## src/rtl/patgen_playback.sv

```systemverilog
`default_nettype none
// =============================================================================
// patgen_playback : plays an AXI-stream of sample words onto dout at ckdiv+1 rate
// Optional build macro PATGEN_UNDERRUN_HALT_EN ends the pattern on first underrun.
// Revision: 1.0
// =============================================================================
module patgen_playback #(
   parameter int SIZE    = 32,
   parameter int MAX_DIV = 32,
   parameter int SADDR_W = 24,
   localparam int DIV_W  = (MAX_DIV > 1) ? $clog2(MAX_DIV) : 1
) (
   input  logic               clk,
   input  logic               reset,
   input  logic [SIZE-1:0]    tdata,
   input  logic               tvalid,
   output logic               tready,
   input  logic               tlast,
   input  logic [DIV_W-1:0]   ckdiv,
   input  logic [SADDR_W-1:0] sample_count,
   input  logic [SIZE-1:0]    idle_level,
   input  logic               arm,
   input  logic               start,
   input  logic               abort,
   output logic               ready,
   output logic               armed,
   output logic               running,
   output logic               done,
   output logic               underrun,
   output logic [SADDR_W-1:0] emitted,
   output logic [SIZE-1:0]    dout
);

   typedef enum logic [2:0] {
      ST_IDLE  = 3'd0,
      ST_PRIME = 3'd1,
      ST_ARMED = 3'd2,
      ST_RUN   = 3'd3,
      ST_DONE  = 3'd4
   } state_t;

   state_t             state_q, state_d;
   logic [DIV_W-1:0]   ckdiv_l_q, ckdiv_l_d;
   logic [DIV_W-1:0]   div_q, div_d;
   logic [SADDR_W-1:0] count_l_q, count_l_d;
   logic [SADDR_W-1:0] emitted_q, emitted_d;
   logic [SIZE-1:0]    idle_l_q, idle_l_d;
   logic [SIZE-1:0]    hold_q, hold_d;
   logic [SIZE-1:0]    dout_q, dout_d;
   logic               hold_last_q, hold_last_d;
   logic               hold_valid_q, hold_valid_d;
   logic               fin_q, fin_d;
   logic               underrun_q, underrun_d;

   logic               gate;
   logic               tick;
   logic               take;
   logic               tready_c;
   logic               bypass;
   logic [SIZE-1:0]    emit_data;
   logic               emit_last;
   logic [SADDR_W-1:0] emitted_inc;

   always_comb begin
      state_d      = state_q;
      ckdiv_l_d    = ckdiv_l_q;
      count_l_d    = count_l_q;
      idle_l_d     = idle_l_q;
      hold_d       = hold_q;
      hold_last_d  = hold_last_q;
      hold_valid_d = hold_valid_q;
      div_d        = div_q;
      emitted_d    = emitted_q;
      underrun_d   = underrun_q;
      fin_d        = fin_q;
      dout_d       = dout_q;
      tready_c     = 1'b0;
      take         = 1'b0;
      bypass       = 1'b0;
      emit_data    = '0;
      emit_last    = 1'b0;
      gate         = !abort && !reset;
      emitted_inc  = (&emitted_q) ? emitted_q : emitted_q + 1'b1;
      tick         = (state_q == ST_RUN) && (div_q == ckdiv_l_q);

      case (state_q)
         ST_IDLE, ST_DONE: begin
            if (arm) begin
               ckdiv_l_d    = ckdiv;
               count_l_d    = sample_count;
               idle_l_d     = idle_level;
               emitted_d    = '0;
               underrun_d   = 1'b0;
               fin_d        = 1'b0;
               hold_valid_d = 1'b0;
               state_d      = ST_PRIME;
            end
         end

         ST_PRIME: begin
            tready_c = 1'b1;
            take     = tvalid && gate;
            if (take) begin
               hold_d       = tdata;
               hold_last_d  = tlast;
               hold_valid_d = 1'b1;
               state_d      = ST_ARMED;
            end
         end

         ST_ARMED: begin
            if (start) begin
               // Preloading terminal count makes the first RUN cycle a tick.
               div_d   = ckdiv_l_q;
               state_d = ST_RUN;
            end
         end

         ST_RUN: begin
            // A held tlast beat blocks refill so the next pattern's data stays in the stream.
`ifdef PATGEN_UNDERRUN_HALT_EN
            tready_c = !fin_q && (hold_valid_q ? (tick && !hold_last_q) : !tick);
`else
            tready_c = !fin_q && (hold_valid_q ? (tick && !hold_last_q) : 1'b1);
`endif
            take = tready_c && tvalid && gate;

            if (tick && fin_q) begin
               state_d = ST_DONE;
               dout_d  = idle_l_q;
            end else if (tick) begin
               if (!hold_valid_q) begin
                  underrun_d = 1'b1;
`ifdef PATGEN_UNDERRUN_HALT_EN
                  state_d    = ST_DONE;
                  dout_d     = idle_l_q;
`endif
               end
               // During a stretched tick a freshly arriving beat goes straight to dout.
               if (hold_valid_q || take) begin
                  bypass       = !hold_valid_q;
                  emit_data    = hold_valid_q ? hold_q : tdata;
                  emit_last    = hold_valid_q ? hold_last_q : tlast;
                  dout_d       = emit_data;
                  emitted_d    = emitted_inc;
                  div_d        = '0;
                  hold_valid_d = 1'b0;
                  fin_d        = emit_last ||
                                 ((count_l_q != '0) && (emitted_inc == count_l_q));
               end
            end else begin
               div_d = div_q + 1'b1;
            end

            if (take && !bypass) begin
               hold_d       = tdata;
               hold_last_d  = tlast;
               hold_valid_d = 1'b1;
            end
         end

         default: state_d = ST_IDLE;
      endcase

      if (abort) begin
         state_d      = ST_IDLE;
         dout_d       = idle_l_q;
         hold_valid_d = 1'b0;
         fin_d        = 1'b0;
         div_d        = '0;
         emitted_d    = emitted_q;
         underrun_d   = underrun_q;
      end
   end

   always_ff @(posedge clk) begin
      if (reset) begin
         state_q      <= ST_IDLE;
         ckdiv_l_q    <= '0;
         count_l_q    <= '0;
         idle_l_q     <= '0;
         hold_q       <= '0;
         hold_last_q  <= 1'b0;
         hold_valid_q <= 1'b0;
         div_q        <= '0;
         emitted_q    <= '0;
         underrun_q   <= 1'b0;
         fin_q        <= 1'b0;
         dout_q       <= '0;
      end else begin
         state_q      <= state_d;
         ckdiv_l_q    <= ckdiv_l_d;
         count_l_q    <= count_l_d;
         idle_l_q     <= idle_l_d;
         hold_q       <= hold_d;
         hold_last_q  <= hold_last_d;
         hold_valid_q <= hold_valid_d;
         div_q        <= div_d;
         emitted_q    <= emitted_d;
         underrun_q   <= underrun_d;
         fin_q        <= fin_d;
         dout_q       <= dout_d;
      end
   end

   assign tready   = tready_c && gate;
   assign ready    = (state_q == ST_IDLE) || (state_q == ST_DONE);
   assign armed    = (state_q == ST_ARMED);
   assign running  = (state_q == ST_RUN);
   assign done     = (state_q == ST_DONE);
   assign underrun = underrun_q;
   assign emitted  = emitted_q;
   assign dout     = dout_q;

endmodule
`default_nettype wire

```

## config.mk

```make
export PLATFORM = asap7
export DESIGN_NAME = patgen_playback
export DESIGN_NICKNAME = d
export VERILOG_FILES = /design/src/rtl/patgen_playback.sv
export SDC_FILE = /design/constraint.sdc
export NUM_CORES = 1
export LEC_CHECK = 0
export BUFFER_PORTS_ARGS = -buffer_cell BUFx2_ASAP7_75t_R
export CORE_MARGIN = 1.5
export CORE_UTILIZATION = 50
export CORNER = TC
export CTS_CLUSTER_DIAMETER = 15
export DETAILED_ROUTE_END_ITERATION = 10
export MAX_ROUTING_LAYER = M5
export PLACE_DENSITY = 0.75
export SLEW_MARGIN = 20
export SYNTH_ARGS = -nofsm -noshare
export SYNTH_HDL_FRONTEND = slang
export SYNTH_SLANG_ARGS = --single-unit
```

## constraint.sdc

```tcl
# times in ps, capacitances in fF
create_clock -name clk -period 480 [get_ports clk]
set_input_delay 72 -clock clk [delete_from_list [all_inputs] [get_ports clk]]
set_output_delay 72 -clock clk [all_outputs]
set_load 1 [all_outputs]
```

Word-level counts from Yosys, hierarchy flattened
Index checks and enable logic that the tools add are counted.
{"block": "op_classes", "n_addsub": 2, "multipliers": 0, "n_div": 0, "n_lt_le_gt_ge": 0, "n_eq_ne": 19, "shift": 0, "mux": 50, "bitwise_logic": 1, "n_reduce_logical": 41}
{"operator": "32-bit 2-to-1 mux", "count": 8}
{"operator": "24-bit 2-to-1 mux", "count": 5}
{"operator": "32-bit case mux with 2 select lines", "count": 1}
{"operator": "24-bit case mux with 2 select lines", "count": 1}
{"operator": "24-bit by 1-bit adder with 24-bit output (second input constant)", "count": 1}
{"operator": "24-bit == test", "count": 1}
{"operator": "24-bit AND reduction", "count": 1}
{"operator": "24-bit nonzero test", "count": 1}
{"operator": "1-bit 2-to-1 mux", "count": 20}
{"operator": "5-bit 2-to-1 mux", "count": 4}
{"operator": "6-bit AND reduction", "count": 3}
{"operator": "3-bit 2-to-1 mux", "count": 4}
{"operator": "3-bit case mux with 4 select lines", "count": 1}
{"operator": "1-bit logical AND", "count": 11}
{"operator": "2-bit != test (second input constant)", "count": 5}
{"operator": "5-bit case mux with 2 select lines", "count": 1}
{"operator": "3-bit nonzero test", "count": 3}
{"operator": "2-bit by 1-bit != test with 1-bit output (second input constant)", "count": 4}
{"operator": "1-bit case mux with 2 select lines", "count": 4}
{"operator": "4-bit AND reduction", "count": 2}
{"operator": "2-bit nonzero test", "count": 4}
{"operator": "3-bit by 2-bit == test with 1-bit output (second input constant)", "count": 2}
{"operator": "1-bit logical NOT", "count": 6}
{"operator": "3-bit by 1-bit != test with 1-bit output (second input constant)", "count": 2}
{"operator": "13 further kinds", "count": 18}
{"block": "totals", "regBits": 161, "latchBits": 0, "ramBits": 0, "romBits": 0, "in_bits": 100, "out_inout_bits": 62, "elab_cells": 125, "memories": 0}

Longest topological paths before layout
Gate-level depths: netlist (run 1).
{"block": "depth", "ltp_word": 16, "ltp_mapped": 11, "ltp_nobuf": 8}

Worst setup path before layout (run 1)
No wires, ideal clock.
{"block": "synth_path", "path_type": "register to register", "start": "reg emitted_q[2] (netlist: emitted[2])", "end": "reg fin_q", "setup_time_ps": 20.8, "t_arrival_ps": 396.0, "required_time_ps": 459.2, "slack_ps": 63.2, "path_stages_with_launch": 11, "path_buffers": 2, "synth_period_minus_slack_ps": 416.8, "path_cell_list": "DFFHQNx1 > OR5x1 > BUFx6f > NOR3x1 > BUFx2 > XNOR2x2 > AO22x1 > OR4x1 > OR4x1 > OR5x1 > OAI21x1"}
{"block": "synth_between", "elab_chain_cells": 9, "word_cells_on_any_way": 10, "cone_classes": "add/sub: 1; eq/ne: 1; mux: 5; reduce/logical: 3"}
{"item": "start: declaration", "line": "46", "rtl": "logic [SADDR_W-1:0] emitted_q, emitted_d;"}
{"item": "start signal: assignment", "line": "199", "rtl": "emitted_q <= emitted_d;"}
{"item": "24-bit by 1-bit adder with 24-bit output / 24-bit AND reduction (equally long branches)", "line": "83", "rtl": "emitted_inc = (&emitted_q) ? emitted_q : emitted_q + 1'b1;"}
{"item": "24-bit 2-to-1 mux (*)", "line": "83"}
{"item": "24-bit == test (*)", "line": "149", "rtl": "((count_l_q != '0) && (emitted_inc == count_l_q));"}
{"item": "1-bit logical AND (*)", "line": "149"}
{"item": "1-bit logical OR (*)", "line": "148", "rtl": "fin_d = emit_last ||"}
{"item": "1-bit 2-to-1 mux (*)", "line": "140", "rtl": "if (hold_valid_q || take) begin"}
{"item": "1-bit 2-to-1 mux (*)", "line": "131", "rtl": "end else if (tick) begin"}
{"item": "1-bit 2-to-1 mux (*)", "line": "128", "rtl": "if (tick && fin_q) begin"}
{"item": "1-bit case mux with 2 select lines (*)", "line": "86", "rtl": "case (state_q)"}
{"item": "end signal: assignment", "line": "201", "rtl": "fin_q <= fin_d;"}
{"item": "end: declaration", "line": "52", "rtl": "logic fin_q, fin_d;"}
Every way passes the cells marked *; elsewhere a longest branch is shown, timed or not. The select of a mux whose other input is x is not followed.
A chain may end at the register's enable or synchronous reset.

Final worst setup path (run 1)
{"block": "layout_path", "start": "reg div_q[1]", "end": "out tready"}
{"block": "layout_between", "elab_chain_cells": 7}
{"item": "start: declaration", "line": "44", "rtl": "logic [DIV_W-1:0] div_q, div_d;"}
{"item": "start signal: assignment", "line": "198", "rtl": "div_q <= div_d;"}
{"item": "5-bit == test", "line": "84", "rtl": "tick = (state_q == ST_RUN) && (div_q == ckdiv_l_q);"}
{"item": "1-bit logical AND", "line": "84"}
{"item": "1-bit logical AND", "line": "124", "rtl": "tready_c = !fin_q && (hold_valid_q ? (tick && !hold_last_q) : 1'b1);"}
{"item": "1-bit 2-to-1 mux", "line": "124"}
{"item": "1-bit logical AND", "line": "124"}
{"item": "1-bit case mux with 2 select lines", "line": "86"}
{"item": "1-bit logical AND", "line": "206", "rtl": "assign tready = tready_c && gate;"}
{"item": "end: declaration", "line": "17", "rtl": "output logic tready,"}
No other way between the ends.

==> metrics, run 1 <==
synthesized area=125 µm²; Max Cap Viol=0; layout cell share with drive strength beyond 1=between 40% and 50%; crit path max-delay cell type=DFFHQNx1; Reg2Reg Launch Point=emitted[4]; CP endpoint=tready; DRT M2 WL=~1100 µm; die width=approximately 19 µm; Final #Nets=around 1.2k; cells after synthesis=956; syn nets=1,056; Overall Global Routing Usage=12.3%; Pwr Density=6850 nW/µm²; WL/cell=between 2 and 2.5 µm; worst vdd ir=0.00245 V; post-synthesis cell type with the largest combined area=DFFHQNx1; Seq pwr share=45.1%; DR vias=9,408; worst hold path type=in2reg; die area=354 µm²; Finish-stage setup viols=0; final worst path period need=~440 ps; Slew @ Worst Pin=197 ps; Worst EP arrival=368 ps; endpoint type of the worst setup path=output port; Slew Limit Fails=0; die height=18.8 µm; Static Leak=0.132 µW; port buffer count=161; site row count=58; Clock Power Share=41.8%; most area-consuming cells after synthesis=DFFHQNx1 38%, OA211x2 16%, NAND2x1 9.9%, AOI211x1 4.8%, BUFx2 4.3%; GRT Residual Overflow=0; M3 wire len=1330 µm; library cells used by synthesis=35; Placer Congestion=approximately 0.63; Fin. Hold Viols=0; vias per inst=7.76; Max Clock Skew=a little over 7 ps; Sink Count=161; Worst Path Buf+Inv=1; final worst-path cycle share=about nine tenths; cts hold-fix bufs=0; vias in the first global route=8,507; Starting Density=50.6%; Power Internal=between 700 and 800 µW; DR pass1 iterations=4; Area growth, synth to finish=15.1%; post-route setup TNS=0 ps; CORE AREA=247 µm²; Max FO, Critical Path=5; instance count on the critical path=7; Post-CTS Setup Repair Bufs=0; Synth Area per Inst=0.131 µm²; RSZ-0062 raised after global routing=no; M4 WL=250 µm; Final HPWL DP=1970 µm; Root Buffer=BUFx4; CTS Buf Count=17; status=finished, final reports clean; Reg2Reg Depth=10; relative slew slack=a little under two fifths; Comb pwr share=13.1%; f_max=2270 MHz; io pins=roughly 160; WHS=15.0 ps; reg-to-reg endpoint=fin_q; Synth top area share=37.5%; CP dominant cell by count=AO21x1; CTS HTree Levels=4; TritonCTS clock tree=built; clock slew at reported path FFs=roughly 21 ps; beginning of the critical path=div_q[1]; maximum clock insertion buffer count=2; YS warnings=1; largest net degree at the start of global routing=116; switching part of the total=25.5%; switching pwr=251 µW; post-route ant nets=0; crit path launch type=flip-flop; filler instances=roughly 1.3k; Worst EP required=408 ps; worst-skew pair later-pin latency=~87 ps; drt total wl=2860 µm; max incr delay on CP=71 ps; Synth async-reset ratio=0%; initial drt markers=245; Post-route DRC=0; PostCTS Resize Cnt=0; Most used DFF post-synth=DFFHQNx1; cells along the critical path=XNOR2x2, AND4x1, AND2x2, AO21x1, AO21x1, AND3x1, BUFx2; ANT cells=0; R2R setup slack=around 55 ps; #FFs+latches synth=161; CP top delay family=simple AND/OR/NAND/NOR gates; sequential fraction of the synthesis area=37.5%; WS Path Type=reg2out; global-route wire length before repair=between 4000 and 5000 µm
==> power by group through the flow <==
stage	sequential [µW]	clock, µW	combinational, µW
6_report	445	412	130
5_1_grt	446	426	136
3_3_place_gp	458	0	127
4_1_cts	445	414	129
3_5_place_dp	458	0	128
2_1_floorplan	455	0	97.1
==> how the worst min path moves through the flow <==
stage / startpoint / to / cells after the start
after floorplan: emitted[23] / emitted[23] / 1
after global placement: idle_l_q[22] / dout[22] / 1
after detailed placement: idle_l_q[20] / dout[20] / 1
after CTS: sample_count[1] / count_l_q[1] / 2
after global routing: sample_count[8] / count_l_q[8] / 2
final: sample_count[8] / count_l_q[8] / 2
==> worst reg2reg max path, delay by kind of cell, from the launching register on <==
family,cells,stage delay [ps]
flops,1,64
xor+xnor,1,36
compound gates,2,46
buf+inv,2,63
simple gates,5,200
==> final cells by class <==
class	instances	area [µm²]	share of cell area, %
Clock buffer	24	5.23	3.64
Tap cell	116	3.38	2.35
Clock inverter	8	1.52	1.05
Timing Repair Buffer	186	14.6	10.2
Multi-Input combinational cell	608	67.4	46.8
Inverter	110	4.84	3.36
Sequential cell	161	46.9	32.6
==> metrics by stage <==
| stage | instances | power (µW) | setup WS [ps] | instance area [µm²] | util, % |
|---|---|---|---|---|---|
| floorplan | 956 | 552 | 63.2 | 125 | - |
| global placement | 1180 | 586 | 66.4 | 137 | 55.4 |
| detailed placement | 1180 | 586 | 60.9 | 137 | 55.4 |
| CTS | 1212 | 988 | 39.6 | 144 | 58.1 |
| global route | 1213 | 1010 | 25.9 | 144 | 58.3 |
| finish | 1213 | 986 | 40.4 | 144 | 58.3 |
==> synth_stat cells (all sizes together), types with 2 or more instances <==
library cell	number
AO31	2
OR5	6
AND3	19
OR3	19
INV	110
DFFHQN	161
OAI21	10
AO21	42
AND4	4
OA31	5
AND2	16
AO32	3
NOR3	5
NOR2	25
AOI21	8
NAND2	141
OA21	16
AOI211	34
OR2	11
OR4	17
OA211	176
XNOR2	24
XOR2	8
OAI22	4
AO221	7
BUF	77
==> flip-flops by register name, indices dropped and copies added, names as in the netlist <==
| name | count |
|---|---|
| emitted | 24 |
| state_q | 3 |
| dout | 32 |
| underrun | 1 |
| div_q | 5 |
| idle_l_q | 32 |
| hold_q | 32 |
| count_l_q | 24 |
| ckdiv_l_q | 5 |
| hold_last_q | 1 |
| fin_q | 1 |
| hold_valid_q | 1 |
==> cell families after synthesis <==
logic type | Yosys count | share of synthesized area [%]
xor+xnor | 32 | 4.14
simple gates | 264 | 19.2
buf+inv | 187 | 8.52
flops | 161 | 37.5
compound gates | 312 | 30.6
==> routing by layer <==
layer	GRT usage, %	share of wire, %	up-vias
M7	-	0	-
M6	-	0	0
M5	4.00	5.4	0
M4	2.46	8.7	122
M3	17.6	46	588
M2	22.5	39	5089
M1	-	-	3609
==> cells in the final DEF, fill, tap and decap left out, types with 7 or more instances in the layout <==
cell	n
AOI21x1	8
OR2x2	11
NOR2x1	25
AND3x1	19
OA211x2	176
OA21x2	16
AOI211x1	34
DFFHQNx1	161
XOR2x2	8
BUFx3	18
OAI21x1	10
INVx1	108
BUFx2	163
NAND2x1	141
AND2x2	16
AO221x1	7
BUFx10	18
OR4x1	17
OR3x1	19
XNOR2x2	21
AO21x1	42
Power figures use the tool's default switching activity.
==> run 2: changes to the inputs <==
--- a/config.mk
+++ b/config.mk
@@ -9,6 +9,7 @@
 export CORE_MARGIN = 1.5
 export CORE_UTILIZATION = 50
 export CORNER = TC
+export CTS_BUF_LIST = BUFx4_ASAP7_75t_R BUFx8_ASAP7_75t_R
 export CTS_CLUSTER_DIAMETER = 15
 export DETAILED_ROUTE_END_ITERATION = 10
 export MAX_ROUTING_LAYER = M5
==> run 2 against run 1 <==
  * Clock skew fell by 0.50 ps
  * Largest cell class unchanged
  * Sequential cell count did not move
  * Clock power fell by 26%
  * Sequential power barely moved
  * Critical path type unchanged
  * Maximum frequency rose by 0.36%
  * Wire length fell by 0.49%
  * Setup slack improved by 1.6 ps
  * Final cell count did not move
  * Total power fell by 11%
  * Non-clock buffer count did not move
  * First-iteration DRC count fell by 9.8%
==> metrics, run 2 (same netlist as run 1, synthesis figures left out) <==
status=finished, final reports clean; PostCTS Resize Cnt=0; Static Leak=0.128 µW; f_max=between 2000 and 2500 MHz; layout cell share with drive strength beyond 1=43.6%; Pwr Total=~900 µW; clock slew at reported path FFs=21 ps; Worst EP required=roughly 410 ps; maximum clock insertion buffer count=2; Finish-stage setup viols=0; RSZ-0062 raised after global routing=no; Overall Global Routing Usage=12.4%; Slew @ Worst Pin=201 ps; CTS Buf Count=17; Post-CTS Setup Repair Bufs=0; WS Path Type=reg2out; relative slew slack=37.3%; Root Buffer=BUFx4; die height=18.8 µm; die width=18.8 µm; io pins=~160; Max Cap Viol=0; WL/cell=2.35 µm; Pwr Density=roughly 6200 nW/µm²; final worst-path cycle share=91.3%; crit path launch type=flip-flop; M4 WL=246 µm; vias per inst=a little under 8; Max Clock Skew=around 6.7 ps; Fin. Hold Viols=0; final worst path period need=438 ps; initial drt markers=221; CORE AREA=247 µm²; worst hold path type=in2reg; CTS HTree Levels=4; filler instances=1,289; Post-route DRC=0; non-filler cells, final=roughly 1.2k; drt total wl=roughly 2800 µm; Final HPWL DP=1970 µm; Starting Density=between 50% and 60%; Slew Limit Fails=0; Sink Count=between 150 and 200; M3 wire len=1320 µm; Placer Congestion=about 0.63; cts hold-fix bufs=0; ANT cells=0; most common cell after layout, fill and taps aside=OA211x2; post-route setup TNS=0 ps; placed cells=1,180; site row count=58; port buffer count=161; global-route wire length before repair=between 4000 and 5000 µm; endpoint type of the worst setup path=output port; TritonCTS clock tree=built; post-route ant nets=0; commonest cells after routing, fill and taps aside=176 x OA211x2, 161 x DFFHQNx1, 161 x BUFx2, 141 x NAND2x1, 108 x INVx1; DR pass1 iterations=4; Area growth, synth to finish=13.7%; DR vias=9,342; vias in the first global route=8,505; DRT M2 WL=~1100 µm; die area=354 µm²; GRT Residual Overflow=0; Final #Nets=1,184; worst vdd ir=0.00210 V; Max FO, Critical Path=5; worst-skew pair later-pin latency=83 ps; Worst EP arrival=366 ps; largest net degree at the start of global routing=around 120
## run 2: cell types whose count changed in the layout (fill, tap and decap cells not counted), moves of 3 or more
| cell | change |
|---|---|
| BUFx24 | -3 |
| BUFx10 | -18 |
| BUFx8 | +16 |
| INVx4 | +3 |
## run 2: power by group
part,leakage [µW],internal [µW],switching [µW]
clock network,0.00571,138,166
logic,0.0867,69.3,60.3
registers,0.0360,424,19.6
## run 2: area by class of cell
type	count	area (µm²)	share of cell area, %
clock buffers	19	3.11	2.18
clock inverters	13	1.90	1.33
inverters	110	4.84	3.40
multi-input cells	608	67.4	47.4
flip-flops and latches	161	46.9	33.0
well taps	116	3.38	2.38
repair buffers	186	14.6	10.3
## run 2: worst paths after layout
kind                                 startpoint      endpoint  slack (ps)  cells past startpoint
worst max-delay path                   div_q[1]        tready          42                      7
worst min-delay path            sample_count[1]  count_l_q[1]          20                      2
worst max register to register       emitted[4]         fin_q          57                     10
worst min register to register     idle_l_q[16]      dout[16]          57                      1
## run 2: per-stage QoR
step | hold slack (ps) | cell area (µm²) | util (%) | setup slack [ps]
4_1_cts | 17.4 | 142 | 57.4 | 41.0
2_1_floorplan | 57.1 | 125 | - | 63.2
3_5_place_dp | 59.8 | 137 | 55.4 | 60.9
6_report | 19.6 | 142 | 57.6 | 41.9
3_3_place_gp | 59.8 | 137 | 55.4 | 66.4
5_1_grt | 11.5 | 142 | 57.6 | 27.4
## run 2: worst max-delay path, stage by stage, from the launching register on
cell	delay [ps]
DFFHQNx1	71
XNOR2x2	37
AND4x1	50
AND2x2	37
AO21x1	23
AO21x1	20
AND3x1	25
BUFx2	20
## run 2: layer usage
layer	global-route usage, %	up-vias	part of all wire (%)
M3	17.6	575	46
M6	-	0	0
M2	22.5	5038	40
M5	3.73	0	5.4
M4	2.78	120	8.6
M1	-	3609	-
M7	-	-	0
==> run 3: changes to the inputs <==
--- a/config.mk
+++ b/config.mk
@@ -6,14 +6,17 @@
 export NUM_CORES = 1
 export LEC_CHECK = 0
 export BUFFER_PORTS_ARGS = -buffer_cell BUFx2_ASAP7_75t_R
+export CELL_PAD_IN_SITES_DETAIL_PLACEMENT = 1
+export CELL_PAD_IN_SITES_GLOBAL_PLACEMENT = 1
 export CORE_MARGIN = 1.5
-export CORE_UTILIZATION = 50
+export CORE_UTILIZATION = 46
 export CORNER = TC
 export CTS_BUF_LIST = BUFx4_ASAP7_75t_R BUFx8_ASAP7_75t_R
 export CTS_CLUSTER_DIAMETER = 15
 export DETAILED_ROUTE_END_ITERATION = 10
+export GPL_ROUTABILITY_DRIVEN = 0
 export MAX_ROUTING_LAYER = M5
-export PLACE_DENSITY = 0.75
+export PLACE_DENSITY = 0.85
 export SLEW_MARGIN = 20
 export SYNTH_ARGS = -nofsm -noshare
 export SYNTH_HDL_FRONTEND = slang
==> run 3 against run 2 <==
  * Wire length increased by 8.1%
  * Total power rose by 1.7%
  * Maximum frequency increased by 0.35%
  * Clock power rose by 5%
  * Setup slack improved by 1.5 ps
  * Worst hold slack about the same
  * Combinational power barely moved
  * Final cell count grew 0.33%
  * Sequential share of layout area fell by 0.057 points
  * Clock-buffer cell count shrank 2
==> metrics, run 3 (same netlist as run 1, synthesis figures left out) <==
status=finished, final reports clean; final worst path period need=~440 ps; WS Path Type=reg2out; DR vias=9,426; Pwr Density=6260 nW/µm²; die height=19.5 µm; Layout Utilization=53.4%; endpoint type of the worst setup path=output port; final worst-path cycle share=90.9%; Slew @ Worst Pin=223 ps; commonest cells after routing, fill and taps aside=176 x OA211x2, 161 x DFFHQNx1, 161 x BUFx2, 141 x NAND2x1, 108 x INVx1; Max Cap Viol=0; io pins=162; vias per inst=between 7 and 8; site row count=60; Overall Global Routing Usage=approximately an eighth; M3 wire len=around 1500 µm; die area=380 µm²; Post-route DRC=0; largest net degree at the start of global routing=116; DR pass1 iterations=4; Max Clock Skew=6.36 ps; Final HPWL DP=2170 µm; Pwr Total=a little under 900 µW; vias in the first global route=just under 9k; WL/cell=2.53 µm; Post-CTS Setup Repair Bufs=0; layout cell share with drive strength beyond 1=43.6%; placed cells=about 1.2k; initial drt markers=301; PostCTS Resize Cnt=0; post-route setup TNS=0 ps; Starting Density=46.9%; filler instances=1,830; worst-skew pair later-pin latency=81 ps; Finish-stage setup viols=0; M4 WL=between 200 and 300 µm; TritonCTS clock tree=built; f_max=2290 MHz; Sink Count=161; CORE AREA=267 µm²; Slew Limit Fails=0; crit path launch type=flip-flop; Area growth, synth to finish=13.9%; port buffer count=about 160; Static Leak=0.128 µW; GRT Residual Overflow=0; drt total wl=3080 µm; CTS Buf Count=17; die width=19.5 µm; DRT M2 WL=between 1000 and 1500 µm; cts hold-fix bufs=0; relative slew slack=a little under a third; worst vdd ir=0.00267 V; post-route ant nets=0; clock slew at reported path FFs=23 ps; global-route wire length before repair=between 4000 and 5000 µm; CTS HTree Levels=4; ANT cells=0; Top Metal Used=M5; Fin. Hold Viols=0; Root Buffer=BUFx4; Worst EP arrival=365 ps; Worst EP required=slightly above 400 ps; Final #Nets=1,184; maximum clock insertion buffer count=2; non-filler cells, final=1,217; Max FO, Critical Path=5; RSZ-0062 raised after global routing=no; worst hold path type=in2reg; most common cell after layout, fill and taps aside=OA211x2
-- run 3: cell count changes in the layout (fill, tap and decap cells not counted), moves of 2 or more --
cell,previous run,this run
BUFx3,18,21
INVx2,4,2
BUFx6f,6,4
INVx8,0,2
INVx3,1,3
BUFx4,3,1
-- run 3: final timing paths --
path	start	endpoint	slack, ps	cells after the start
setup / recovery	div_q[1]	tready	43	7
hold reg to reg	idle_l_q[8]	dout[8]	55	1
hold / removal	idle_level[16]	idle_l_q[16]	20	2
setup reg to reg	emitted[4]	fin_q	53	9
-- run 3: critical path, stage by stage, from the launching register on --
cell      delay [ps]
DFFHQNx1          73
XNOR2x2           38
AND4x1            49
AND2x2            38
AO21x1            22
AO21x1            18
AND3x1            24
BUFx2             21
-- run 3: report_power, final --
group	total, µW	internal [µW]	switching [µW]
combinational	129	68.4	60.8
clock	320	138	182
sequential	443	423	19.4
-- run 3: per-stage QoR --
step	hold slack [ps]	area (µm²)	setup slack [ps]
2_1_floorplan	57.1	125	63.2
3_3_place_gp	59.3	137	60.1
3_5_place_dp	60.0	137	56.1
4_1_cts	18.0	142	40.3
5_1_grt	14.8	142	27.4
6_report	19.5	142	43.5
-- run 3: final cells by class --
| type | instances | area (µm²) | area share [%] |
|---|---|---|---|
| multi-input cells | 608 | 67.4 | 47.3 |
| clock buffers | 17 | 2.90 | 2.04 |
| flip-flops and latches | 161 | 46.9 | 32.9 |
| clock inverters | 15 | 2.70 | 1.89 |
| repair buffers | 186 | 14.2 | 9.94 |
| well taps | 120 | 3.50 | 2.46 |
| inverters | 110 | 4.84 | 3.40 |
-- run 3: per-layer routing --
layer,track usage [%],vias to the layer above
M7,-,-
M3,18.9,481
M5,3.13,0
M2,21.6,5227
M1,-,3607
M6,-,0
M4,2.84,111
